--- src/rtl/shiftreg_pkg.sv ---
// Shared definitions for the 4-bit shift register and its serial word collector.
// Line levels and the default word width live here so both ends of the link agree.
package shiftreg_pkg;

    typedef enum logic [1:0] {
        IDLE   = 2'd0,
        DATA   = 2'd1,
        PARITY = 2'd2,
        STOP   = 2'd3
    } state_t;

    localparam logic START_LVL      = 1'b1;
    localparam logic STOP_LVL       = 1'b0;
    localparam int   DEFAULT_WORD_W = 4;

endpackage

--- src/rtl/serial_word_collector.sv ---
// Reassembles start/data/parity/stop frames sampled from the shift register's
// serial output on each SHIFT_EN strobe and emits the word with error pulses.
module serial_word_collector
    import shiftreg_pkg::*;
#(
    parameter int WORD_W    = DEFAULT_WORD_W,
    parameter int PARITY_EN = 1,
    parameter int CNT_W     = 3
) (
    input  logic              CLK,
    input  logic              RESET,
    input  logic              SHIFT_EN,
    input  logic              SER_IN,
    output logic [WORD_W-1:0] WORD_OUT,
    output logic              WORD_VALID,
    output logic              PARITY_ERR,
    output logic              FRAME_ERR,
    output logic              BUSY
);

    state_t            r_state;
    logic [WORD_W-1:0] r_buf;
    logic [CNT_W-1:0]  r_cnt;
    logic              r_par;
    logic              r_parOk;
    logic [WORD_W-1:0] r_wordOut;
    logic              r_valid;
    logic              r_parErr;
    logic              r_frameErr;

    state_t            w_stateNext;
    logic [WORD_W-1:0] w_bufNext;
    logic [CNT_W-1:0]  w_cntNext;
    logic              w_parNext;
    logic              w_parOkNext;
    logic [WORD_W-1:0] w_wordNext;
    logic              w_validNext;
    logic              w_parErrNext;
    logic              w_frameErrNext;

    always_ff @(posedge CLK or posedge RESET) begin
        if (RESET) begin
            r_state    <= IDLE;
            r_buf      <= '0;
            r_cnt      <= '0;
            r_par      <= 1'b0;
            r_parOk    <= 1'b0;
            r_wordOut  <= '0;
            r_valid    <= 1'b0;
            r_parErr   <= 1'b0;
            r_frameErr <= 1'b0;
        end else begin
            r_state    <= w_stateNext;
            r_buf      <= w_bufNext;
            r_cnt      <= w_cntNext;
            r_par      <= w_parNext;
            r_parOk    <= w_parOkNext;
            r_wordOut  <= w_wordNext;
            r_valid    <= w_validNext;
            r_parErr   <= w_parErrNext;
            r_frameErr <= w_frameErrNext;
        end
    end

    // Everything holds between strobes; only the output pulses fall back to 0.
    always_comb begin
        w_stateNext    = r_state;
        w_bufNext      = r_buf;
        w_cntNext      = r_cnt;
        w_parNext      = r_par;
        w_parOkNext    = r_parOk;
        w_wordNext     = r_wordOut;
        w_validNext    = 1'b0;
        w_parErrNext   = 1'b0;
        w_frameErrNext = 1'b0;

        if (SHIFT_EN) begin
            unique case (r_state)
                IDLE: begin
                    if (SER_IN == START_LVL) begin
                        w_stateNext = DATA;
                        w_cntNext   = '0;
                        w_parNext   = 1'b0;
                        w_parOkNext = 1'b1;
                    end
                end
                DATA: begin
                    // Bits arrive LSB first, so entering at the MSB leaves bit 0 at the bottom.
                    w_bufNext = {SER_IN, r_buf[WORD_W-1:1]};
                    w_parNext = r_par ^ SER_IN;
                    w_cntNext = r_cnt + CNT_W'(1);
                    if (r_cnt == CNT_W'(WORD_W - 1)) begin
                        w_stateNext = (PARITY_EN != 0) ? PARITY : STOP;
                    end
                end
                PARITY: begin
                    w_parOkNext = ~(r_par ^ SER_IN);
                    w_stateNext = STOP;
                end
                STOP: begin
                    if (SER_IN == STOP_LVL) begin
                        w_wordNext   = r_buf;
                        w_validNext  = 1'b1;
                        w_parErrNext = ~r_parOk;
                    end else begin
                        w_frameErrNext = 1'b1;
                    end
                    w_stateNext = IDLE;
                end
                default: w_stateNext = IDLE;
            endcase
        end
    end

    assign WORD_OUT   = r_wordOut;
    assign WORD_VALID = r_valid;
    assign PARITY_ERR = r_parErr;
    assign FRAME_ERR  = r_frameErr;
    assign BUSY       = (r_state != IDLE);

endmodule

--- config.mk ---
export PLATFORM = ihp-sg13g2
export DESIGN_NAME = serial_word_collector
export DESIGN_NICKNAME = d
export VERILOG_FILES = /design/src/rtl/shiftreg_pkg.sv /design/src/rtl/serial_word_collector.sv
export SDC_FILE = /design/constraint.sdc
export NUM_CORES = 1
export LEC_CHECK = 0
export ABC_AREA = 1
export BUFFER_PORTS_ARGS = -buffer_cell sg13g2_buf_4
export CAP_MARGIN = 10
export CORE_AREA = 18 18 81 84
export CTS_BUF_LIST = sg13g2_buf_4 sg13g2_buf_8 sg13g2_buf_16
export DETAILED_ROUTE_END_ITERATION = 16
export DIE_AREA = 0 0 99 102
export HOLD_SLACK_MARGIN = 0.15
export PLACE_DENSITY = 0.69
export SETUP_SLACK_MARGIN = 0.5
export SLEW_MARGIN = 20
export SYNTH_ARGS = -nofsm -noshare
export SYNTH_HDL_FRONTEND = slang
export SYNTH_SLANG_ARGS = --single-unit
export TNS_END_PERCENT = 20
--- constraint.sdc ---
create_clock -name CLK -period 1.1 [get_ports CLK]
set_input_delay 0.11 -clock CLK [delete_from_list [all_inputs] [get_ports CLK]]
set_output_delay 0.11 -clock CLK [all_outputs]
set_load 0.02 [all_outputs]
==> results of run 1 <==
critical path, delay by kind of cell, from the launching register on:
kind	cells	cell delay, ns
buffers and inverters	2	0.13
DFF	1	0.23
and+or+nand+nor	5	0.29
Yosys cell counts (2+ instances only):
cell | n | area share
sg13g2_inv_1 | 11 | 0.041
sg13g2_nand3_1 | 4 | 0.025
sg13g2_nand2_1 | 32 | 0.16
sg13g2_o21ai_1 | 8 | 0.050
sg13g2_nand2b_1 | 2 | 0.012
sg13g2_xor2_1 | 2 | 0.020
sg13g2_a21oi_1 | 2 | 0.012
sg13g2_dfrbpq_1 | 18 | 0.60
sg13g2_nor2_1 | 6 | 0.030
repair_timing:
item | CTS | global route
setup endpoints to repair | 19 | 24
resized for setup | 6 | 9
pin swaps | 4 | 5
setup buffers | 9 | 2
endpoints found under the hold margin | 1 | 1
power by group:
part	internal [mW]	switching (mW)	total, mW
logic	0.308	0.338	0.647
registers	1.22	0.116	1.33
clock network	0.172	0.158	0.330
total	1.70	0.612	2.31
kinds of logic after synthesis:
kind of cell,count (synthesis),share of synthesized area
and+or+nand+nor,48,0.2556
xor gates and xnor gates,2,0.01985
DFF,18,0.6030
buffers and inverters,14,0.05955
AOI/OAI and AO/OA,10,0.06203
metal layers:
layer   share of wire  track usage  up-vias
Metal3           0.44      0.05946       19
Metal5              0            0        -
Metal2           0.53      0.09168      282
Metal1              -            -      363
Metal4          0.034            0        0
state kept, by name, summed over array words and instances (netlist names):
signal,count
FRAME_ERR,1
r_state,2
r_parOk,1
PARITY_ERR,1
r_par,1
r_buf,4
r_cnt,3
WORD_OUT,4
WORD_VALID,1
through the flow:
stage               instance area, um^2  utilization
floorplan                          1466            -
global placement                   1646       0.4104
detailed placement                 1646       0.4104
CTS                                1827       0.4557
global route                       1876       0.4679
finish                             1876       0.4679
worst max path at each step:
stage / startpoint / to / slack [ns] / depth (start not counted)
5_1_grt: r_state[0]$_DFFE_PP0P_ / r_cnt[1]$_DFFE_PP0P_ / 0.28 / 7
3_3_place_gp: SER_IN / WORD_OUT[0]$_DFFE_PP0P_ / 0.29 / 5
3_5_place_dp: r_state[0]$_DFFE_PP0P_ / WORD_OUT[0]$_DFFE_PP0P_ / 0.28 / 3
4_1_cts: r_state[1]$_DFFE_PP0P_ / BUSY / 0.34 / 3
2_1_floorplan: r_state[0]$_DFFE_PP0P_ / r_cnt[2]$_DFFE_PP0P_ / 0.41 / 5
6_report: r_state[0]$_DFFE_PP0P_ / r_cnt[1]$_DFFE_PP0P_ / 0.33 / 7
area by class of cell:
type | count | area [um^2] | area share
repair buffers | 26 | 299.4 | 0.1596
flip-flops and latches | 18 | 885.4 | 0.4720
clock inverters | 2 | 10.89 | 0.005803
multi-input cells | 60 | 529.8 | 0.2824
clock buffers | 5 | 72.58 | 0.03868
inverters | 13 | 78.02 | 0.04159
==> impl_summary.md, run 1 <==
Outcome
The run finished with clean final reports.

Synthesis
The number of library cell types mapped by synthesis is 16. The number of instances in the synthesized netlist is a little over 90. The number of warnings printed during yosys synthesis is 1.

The average cell area after synthesis is 15.90 um^2. The net count of the mapped netlist is between 90 and 100. The synthesized design contains 18 register bits. The netlist area before placement is 1462 um^2. For this run, the leading register cell type out of synthesis is sg13g2_dfrbpq_1. For this run, the register share of the synthesized area comes to 0.6030.

Drt
The detailed-route wire length per cell is about 19 um. The Metal2 wire length is about 1200 um. The via count normalized by instance count is 5.355.

The post-route antenna net violation count is 0. Summed over all layers, the routed wires come to 2349 um. In the detailed route, the total length drawn on Metal4 is around 81 um. The final routed DRC violation total is 0. The Metal3 wire length is slightly above 1000 um. The first-pass iteration count of the detailed router is 4.

Across all layers, the routed design uses ~660 vias. The first routing iteration left between 100 and 150 violations.

Clocking
The clock tree buffer depth is 2. The clock transition at the registers of the reported paths is 0.04 ns. The H-tree was split into 2 levels. TritonCTS built the clock tree. The number of clock buffers added by TritonCTS is 5. The master cell of the clock root buffer is sg13g2_buf_4. The clock latency on the worst-skew pair is 0.19 ns.

The clock net sink count is 18.

Timing
The count of final max-slew check failures is 0. Setup violations remaining at the end of the flow were counted as 0. The normalized max-slew margin is 0.9207.

The max-fanout violation count is 0. The final setup skew is between 0.005 and 0.006 ns. For the pin with the worst max-slew slack, the measured transition is a little under 0.2 ns. The least setup slack across all paths after layout is approximately 0.33 ns. The worst hold slack is around 0.12 ns. Summed over all failing endpoints, the final setup total negative slack is 0 ns. The final critical-path required period is just under 0.8 ns. The ratio of final minimum period to clock period is 0.6994. The final hold violation count was 0.

The highest achievable clock rate is ~1.3 GHz. Setup repair after global routing could not meet its margin everywhere.

Worst setup path
The start-to-end type of the worst setup path is register to register. Counting stages on the worst path, the most repeated cell is sg13g2_nand2_2. The worst register-to-register path has a depth of 7.

The slowest cell on the critical path is sg13g2_dfrbpq_2. The worst setup path is captured at a register. Data on the critical path arrives at its endpoint at between 0.8 and 0.9 ns. The capture instance of the worst register-to-register path is r_cnt[1]$_DFFE_PP0P_. Along the worst path, the maximum fanout reaches 6. The worst flop-to-flop path startpoint is r_state[0]$_DFFE_PP0P_.

STA classifies the critical path startpoint as a register. Walking the worst path, the cells encountered are inv_4 -> nor2_2 -> buf_1 -> nand2_1 -> nor2_1 -> nand2_2 -> nand2_2. The delay of the slowest cell on the worst path is between 0.2 and 0.25 ns.

For the worst setup path, the data required time is between 1 and 1.5 ns. The flop-to-flop setup slack is 0.33 ns.

Pwr
For this design the static power due to leakage is roughly 140 nW. The total power draw is 2.311 mW. Power spread over the standard cell area amounts to approximately 1200 nW/um^2. The maximum VDD drop is 4.590 mV.

GRT
The number of global-route vias before repair is ~660. The first global-routing pass estimated around 3900 um of wire. The pin count of the biggest net entering global routing is 9. The initial antenna violation count was 0. For this run the aggregate overflow at the end of global routing stands at 0.

For this run, the total global-route usage over all layers was measured as 0.03703.

Place
The pre-CTS worst setup slack is about 0.28 ns. The routability congestion estimate from global placement is ~0.45. The instance count after placement with tap cells included is 106.

The number of input and output port buffers inserted is 11. The detailed placer's ending HPWL is between 1500 and 2000 um.

Cells and area
The count of cells in the finished layout, fillers not included, comes to 124. In the layout the commonest cells are sg13g2_nand2_1, sg13g2_buf_4, sg13g2_dfrbpq_1. The layout filler cell count is 246. Leaving out fill and tap cells, the most frequent cell in the layout is sg13g2_nand2_1.

The final layout net count is between 100 and 150. The diode insertion count for antenna repair is 0. The share of final-layout standard cells stronger than drive strength 1 is 0.2823. The area growth from synthesis to final layout is 28.29%.

Floorplan
The total area inside the core boundary comes to ~4000 um^2. The floorplan step defined a die boundary enclosing roughly 10000 um^2. The number of tap cells inserted is 0. The number of top-level pins is 12. For this configuration, the core starts out at a cell density of 0.3647. The row count is 17. The die outline width is a little under 100 um. The height of the die is between 100 and 150 um.

Hold path
The startpoint of the worst hold path is SER_IN. The worst hold path was traced through 3 stages. The type of the worst min-delay path is input pin to register. For hold timing, the worst endpoint is FRAME_ERR$_DFF_PP0_.

Run
Max-cap violations in this run came to 0.
Note: power is estimated with default switching activity, not from simulation.
==> run 2, diff against run 1 <==
==> constraint.sdc (replaced) <==
create_clock -name CLK -period 0.8 [get_ports CLK]
set_input_delay 0.08 -clock CLK [delete_from_list [all_inputs] [get_ports CLK]]
set_output_delay 0.08 -clock CLK [all_outputs]
set_load 0.02 [all_outputs]
==> impl_summary.md, run 2 (synthesis results as in run 1) <==
Hold path
The type of the worst min-delay path is input pin to register. The startpoint of the worst hold path is SHIFT_EN.

Cells and area
The combined area of the multi-input logic cells is a little over 500 um^2. For this run, the number of standard cells in the final layout without fillers is approximately 130. The diode insertion count for antenna repair is 0. The sequential cells in the finished layout cover a total of between 800 and 900 um^2.

Leaving out fill and tap cells, the most frequent cells in the layout are sg13g2_nand2_1, sg13g2_dfrbpq_1, sg13g2_inv_1. The share of final-layout standard cells stronger than drive strength 1 is 0.2441. The finished cells cover roughly 1900 um^2. Relative to the synthesized area, the layout overhead comes to 30.77%. The library cell used most frequently in the layout, excluding fill and tap cells, is sg13g2_nand2_1.

Counting the fill cells in the layout gives 235. The final layout net count is 130.

Floorplan
The placeable core region is 4010 um^2. The floorplan step set the die height to about 100 um. The initialized floorplan defines 17 standard-cell rows. The starting density of the core is 0.3647. The number of top-level pins is 12. The flow inserted 0 tap cells. The die footprint is just over 10000 um^2.

The die outline width is a little under 100 um.

Worst setup path
The worst setup path is launched from a register. The worst register-to-register path begins at r_state[0]$_DFFE_PP0P_. In this run the worst setup path begins at r_state[0]$_DFFE_PP0P_. The worst setup path is captured at a register. The arrival time at the worst endpoint is 0.83 ns.

The highest fanout seen on the critical path is 8. STA puts the critical path data required time at about 0.85 ns. The critical path in this run is classified as register to register.

GRT
The first global-routing pass estimated between 3000 and 4000 um of wire. Global routing finished with a remaining overflow of 0. The initial antenna violation count was 0. The pin count of the biggest net entering global routing is 9.

The global-route total usage across every layer is 0.03619. The number of global-route vias before repair is about 630.

Timing
The count of final max-slew check failures came to 0. The worst path needs just under 0.8 ns of the cycle, external delays included. The final hold violation count is 0. The max-fanout violation count came to 0. The final setup skew is approximately 0.0057 ns. The normalized max-slew margin is 0.9456. Static timing analysis puts the maximum clock frequency at 1.282 GHz. The setup-violating endpoint count in the final report is 0. Setup repair after global routing could not meet its margin everywhere. The ratio of final minimum period to clock period is 0.9751. For the pin with the worst max-slew slack, the measured transition is 0.1365 ns. The least setup slack across all paths after layout is ~0.020 ns.

Place
In this run, placement finished with an instance count of roughly 110. At the end of routability-driven placement, the weighted congestion stood at about 0.44. Once detailed placement completed, the half-perimeter wirelength came to between 1500 and 2000 um. The pre-CTS worst setup slack is -0.002829 ns. The post-detailed-placement cell area is about 1700 um^2. The number of input and output port buffers inserted is 11.

Clocking
The clock transition at the registers of the reported paths is 0.04 ns. The clock net sink count is 18. The tree is rooted in a sg13g2_buf_4.

The clock tree from TritonCTS is done. The longest clock path from root to sink contains 2 buffers. In this run the number of H-tree levels came out at 2. Clock tree synthesis inserted a total of 5 buffers.

The clock latency on the worst-skew pair is between 0.15 and 0.2 ns.

Pwr
Across the VDD grid, the largest voltage drop is between 10 and 15 mV. Power spread over the standard cell area amounts to between 1500 and 2000 nW/um^2. The total power draw is 3.195 mW. The standby leakage power is ~140 nW.

Drt
The Metal2 wire length is approximately 1300 um. The violation count after the first detailed-route iteration is 38. The post-route antenna net violation count is 0. For this block, the routed nets add up to between 2000 and 2500 um of wire.

The amount of wire on Metal4 after detailed routing is approximately 41 um. The Metal3 wire length is 960 um. For this run, design rule violations remaining after detail routing come to 0.

The first detailed-routing pass ran for 4 iterations. The detailed-route via count is 668. The highest routing layer actually used is Metal4. The detailed-route wire length per cell is roughly 18 um. Using the TritonRoute via totals, the vias-per-cell ratio works out to about 5.3.

Run
The number of max-cap violations is 0.

Outcome
The flow ran to the end, and the final reports show no timing, DRC or antenna violations.
-- run 2: final cells by class --
type | count | area share
inverter | 13 | 0.04080
timing repair buffer | 28 | 0.1841
sequential | 18 | 0.4639
clock inverter | 3 | 0.008539
multi-input combinational | 60 | 0.2647
clock buffer | 5 | 0.03795
-- run 2: stage by stage --
step / hold slack, ns / TNS [ns] / utilization
2_1_floorplan: 0.1886 / 0 / -
3_3_place_gp: 0.2461 / 0 / 0.4149
5_1_grt: 0.1045 / -0.2163 / 0.4769
3_5_place_dp: 0.2507 / -0.005421 / 0.4149
6_report: 0.1040 / 0 / 0.4769
4_1_cts: 0.09242 / 0 / 0.4520
-- run 2: power breakdown --
part           total, mW  internal [mW]  switching, mW
clock              0.454          0.241          0.214
sequential          1.83           1.68          0.156
combinational      0.906          0.445          0.461
total               3.20           2.37          0.830
-- run 2: layer usage --
metal	up-vias	global-route usage
Metal5	-	0
Metal2	286	0.09591
Metal4	0	0
Metal1	372	-
Metal3	10	0.05314
-- run 2: worst max-delay path: stages (launching register included) --
cell	delay (ns)
sg13g2_dfrbpq_2	0.24
sg13g2_inv_4	0.04
sg13g2_nor2_2	0.09
sg13g2_nand2_2	0.10
sg13g2_buf_8	0.10
sg13g2_o21ai_1	0.09
-- run 2: final timing paths --
| check | end | slack (ns) | depth (start not counted) |
|---|---|---|---|
| worst max-delay path | r_buf[1]$_DFFE_PP0P_ | 0.02 | 5 |
| worst min-delay path | FRAME_ERR$_DFF_PP0_ | 0.10 | 3 |
| worst max register to register | r_buf[1]$_DFFE_PP0P_ | 0.02 | 5 |
| worst min register to register | PARITY_ERR$_DFF_PP0_ | 0.25 | 1 |
| max in group asynchronous | r_parOk$_DFFE_PP0P_ | 0.52 | 3 |
| min in group asynchronous | r_buf[0]$_DFFE_PP0P_ | 0.23 | 3 |
-- run 2: what timing repair did --
item,in CTS,in global routing
pin swaps,2,4
hold endpoints to repair,5,3
endpoints found under the setup margin,39,44
gates resized for setup,2,12
setup buffers,7,4
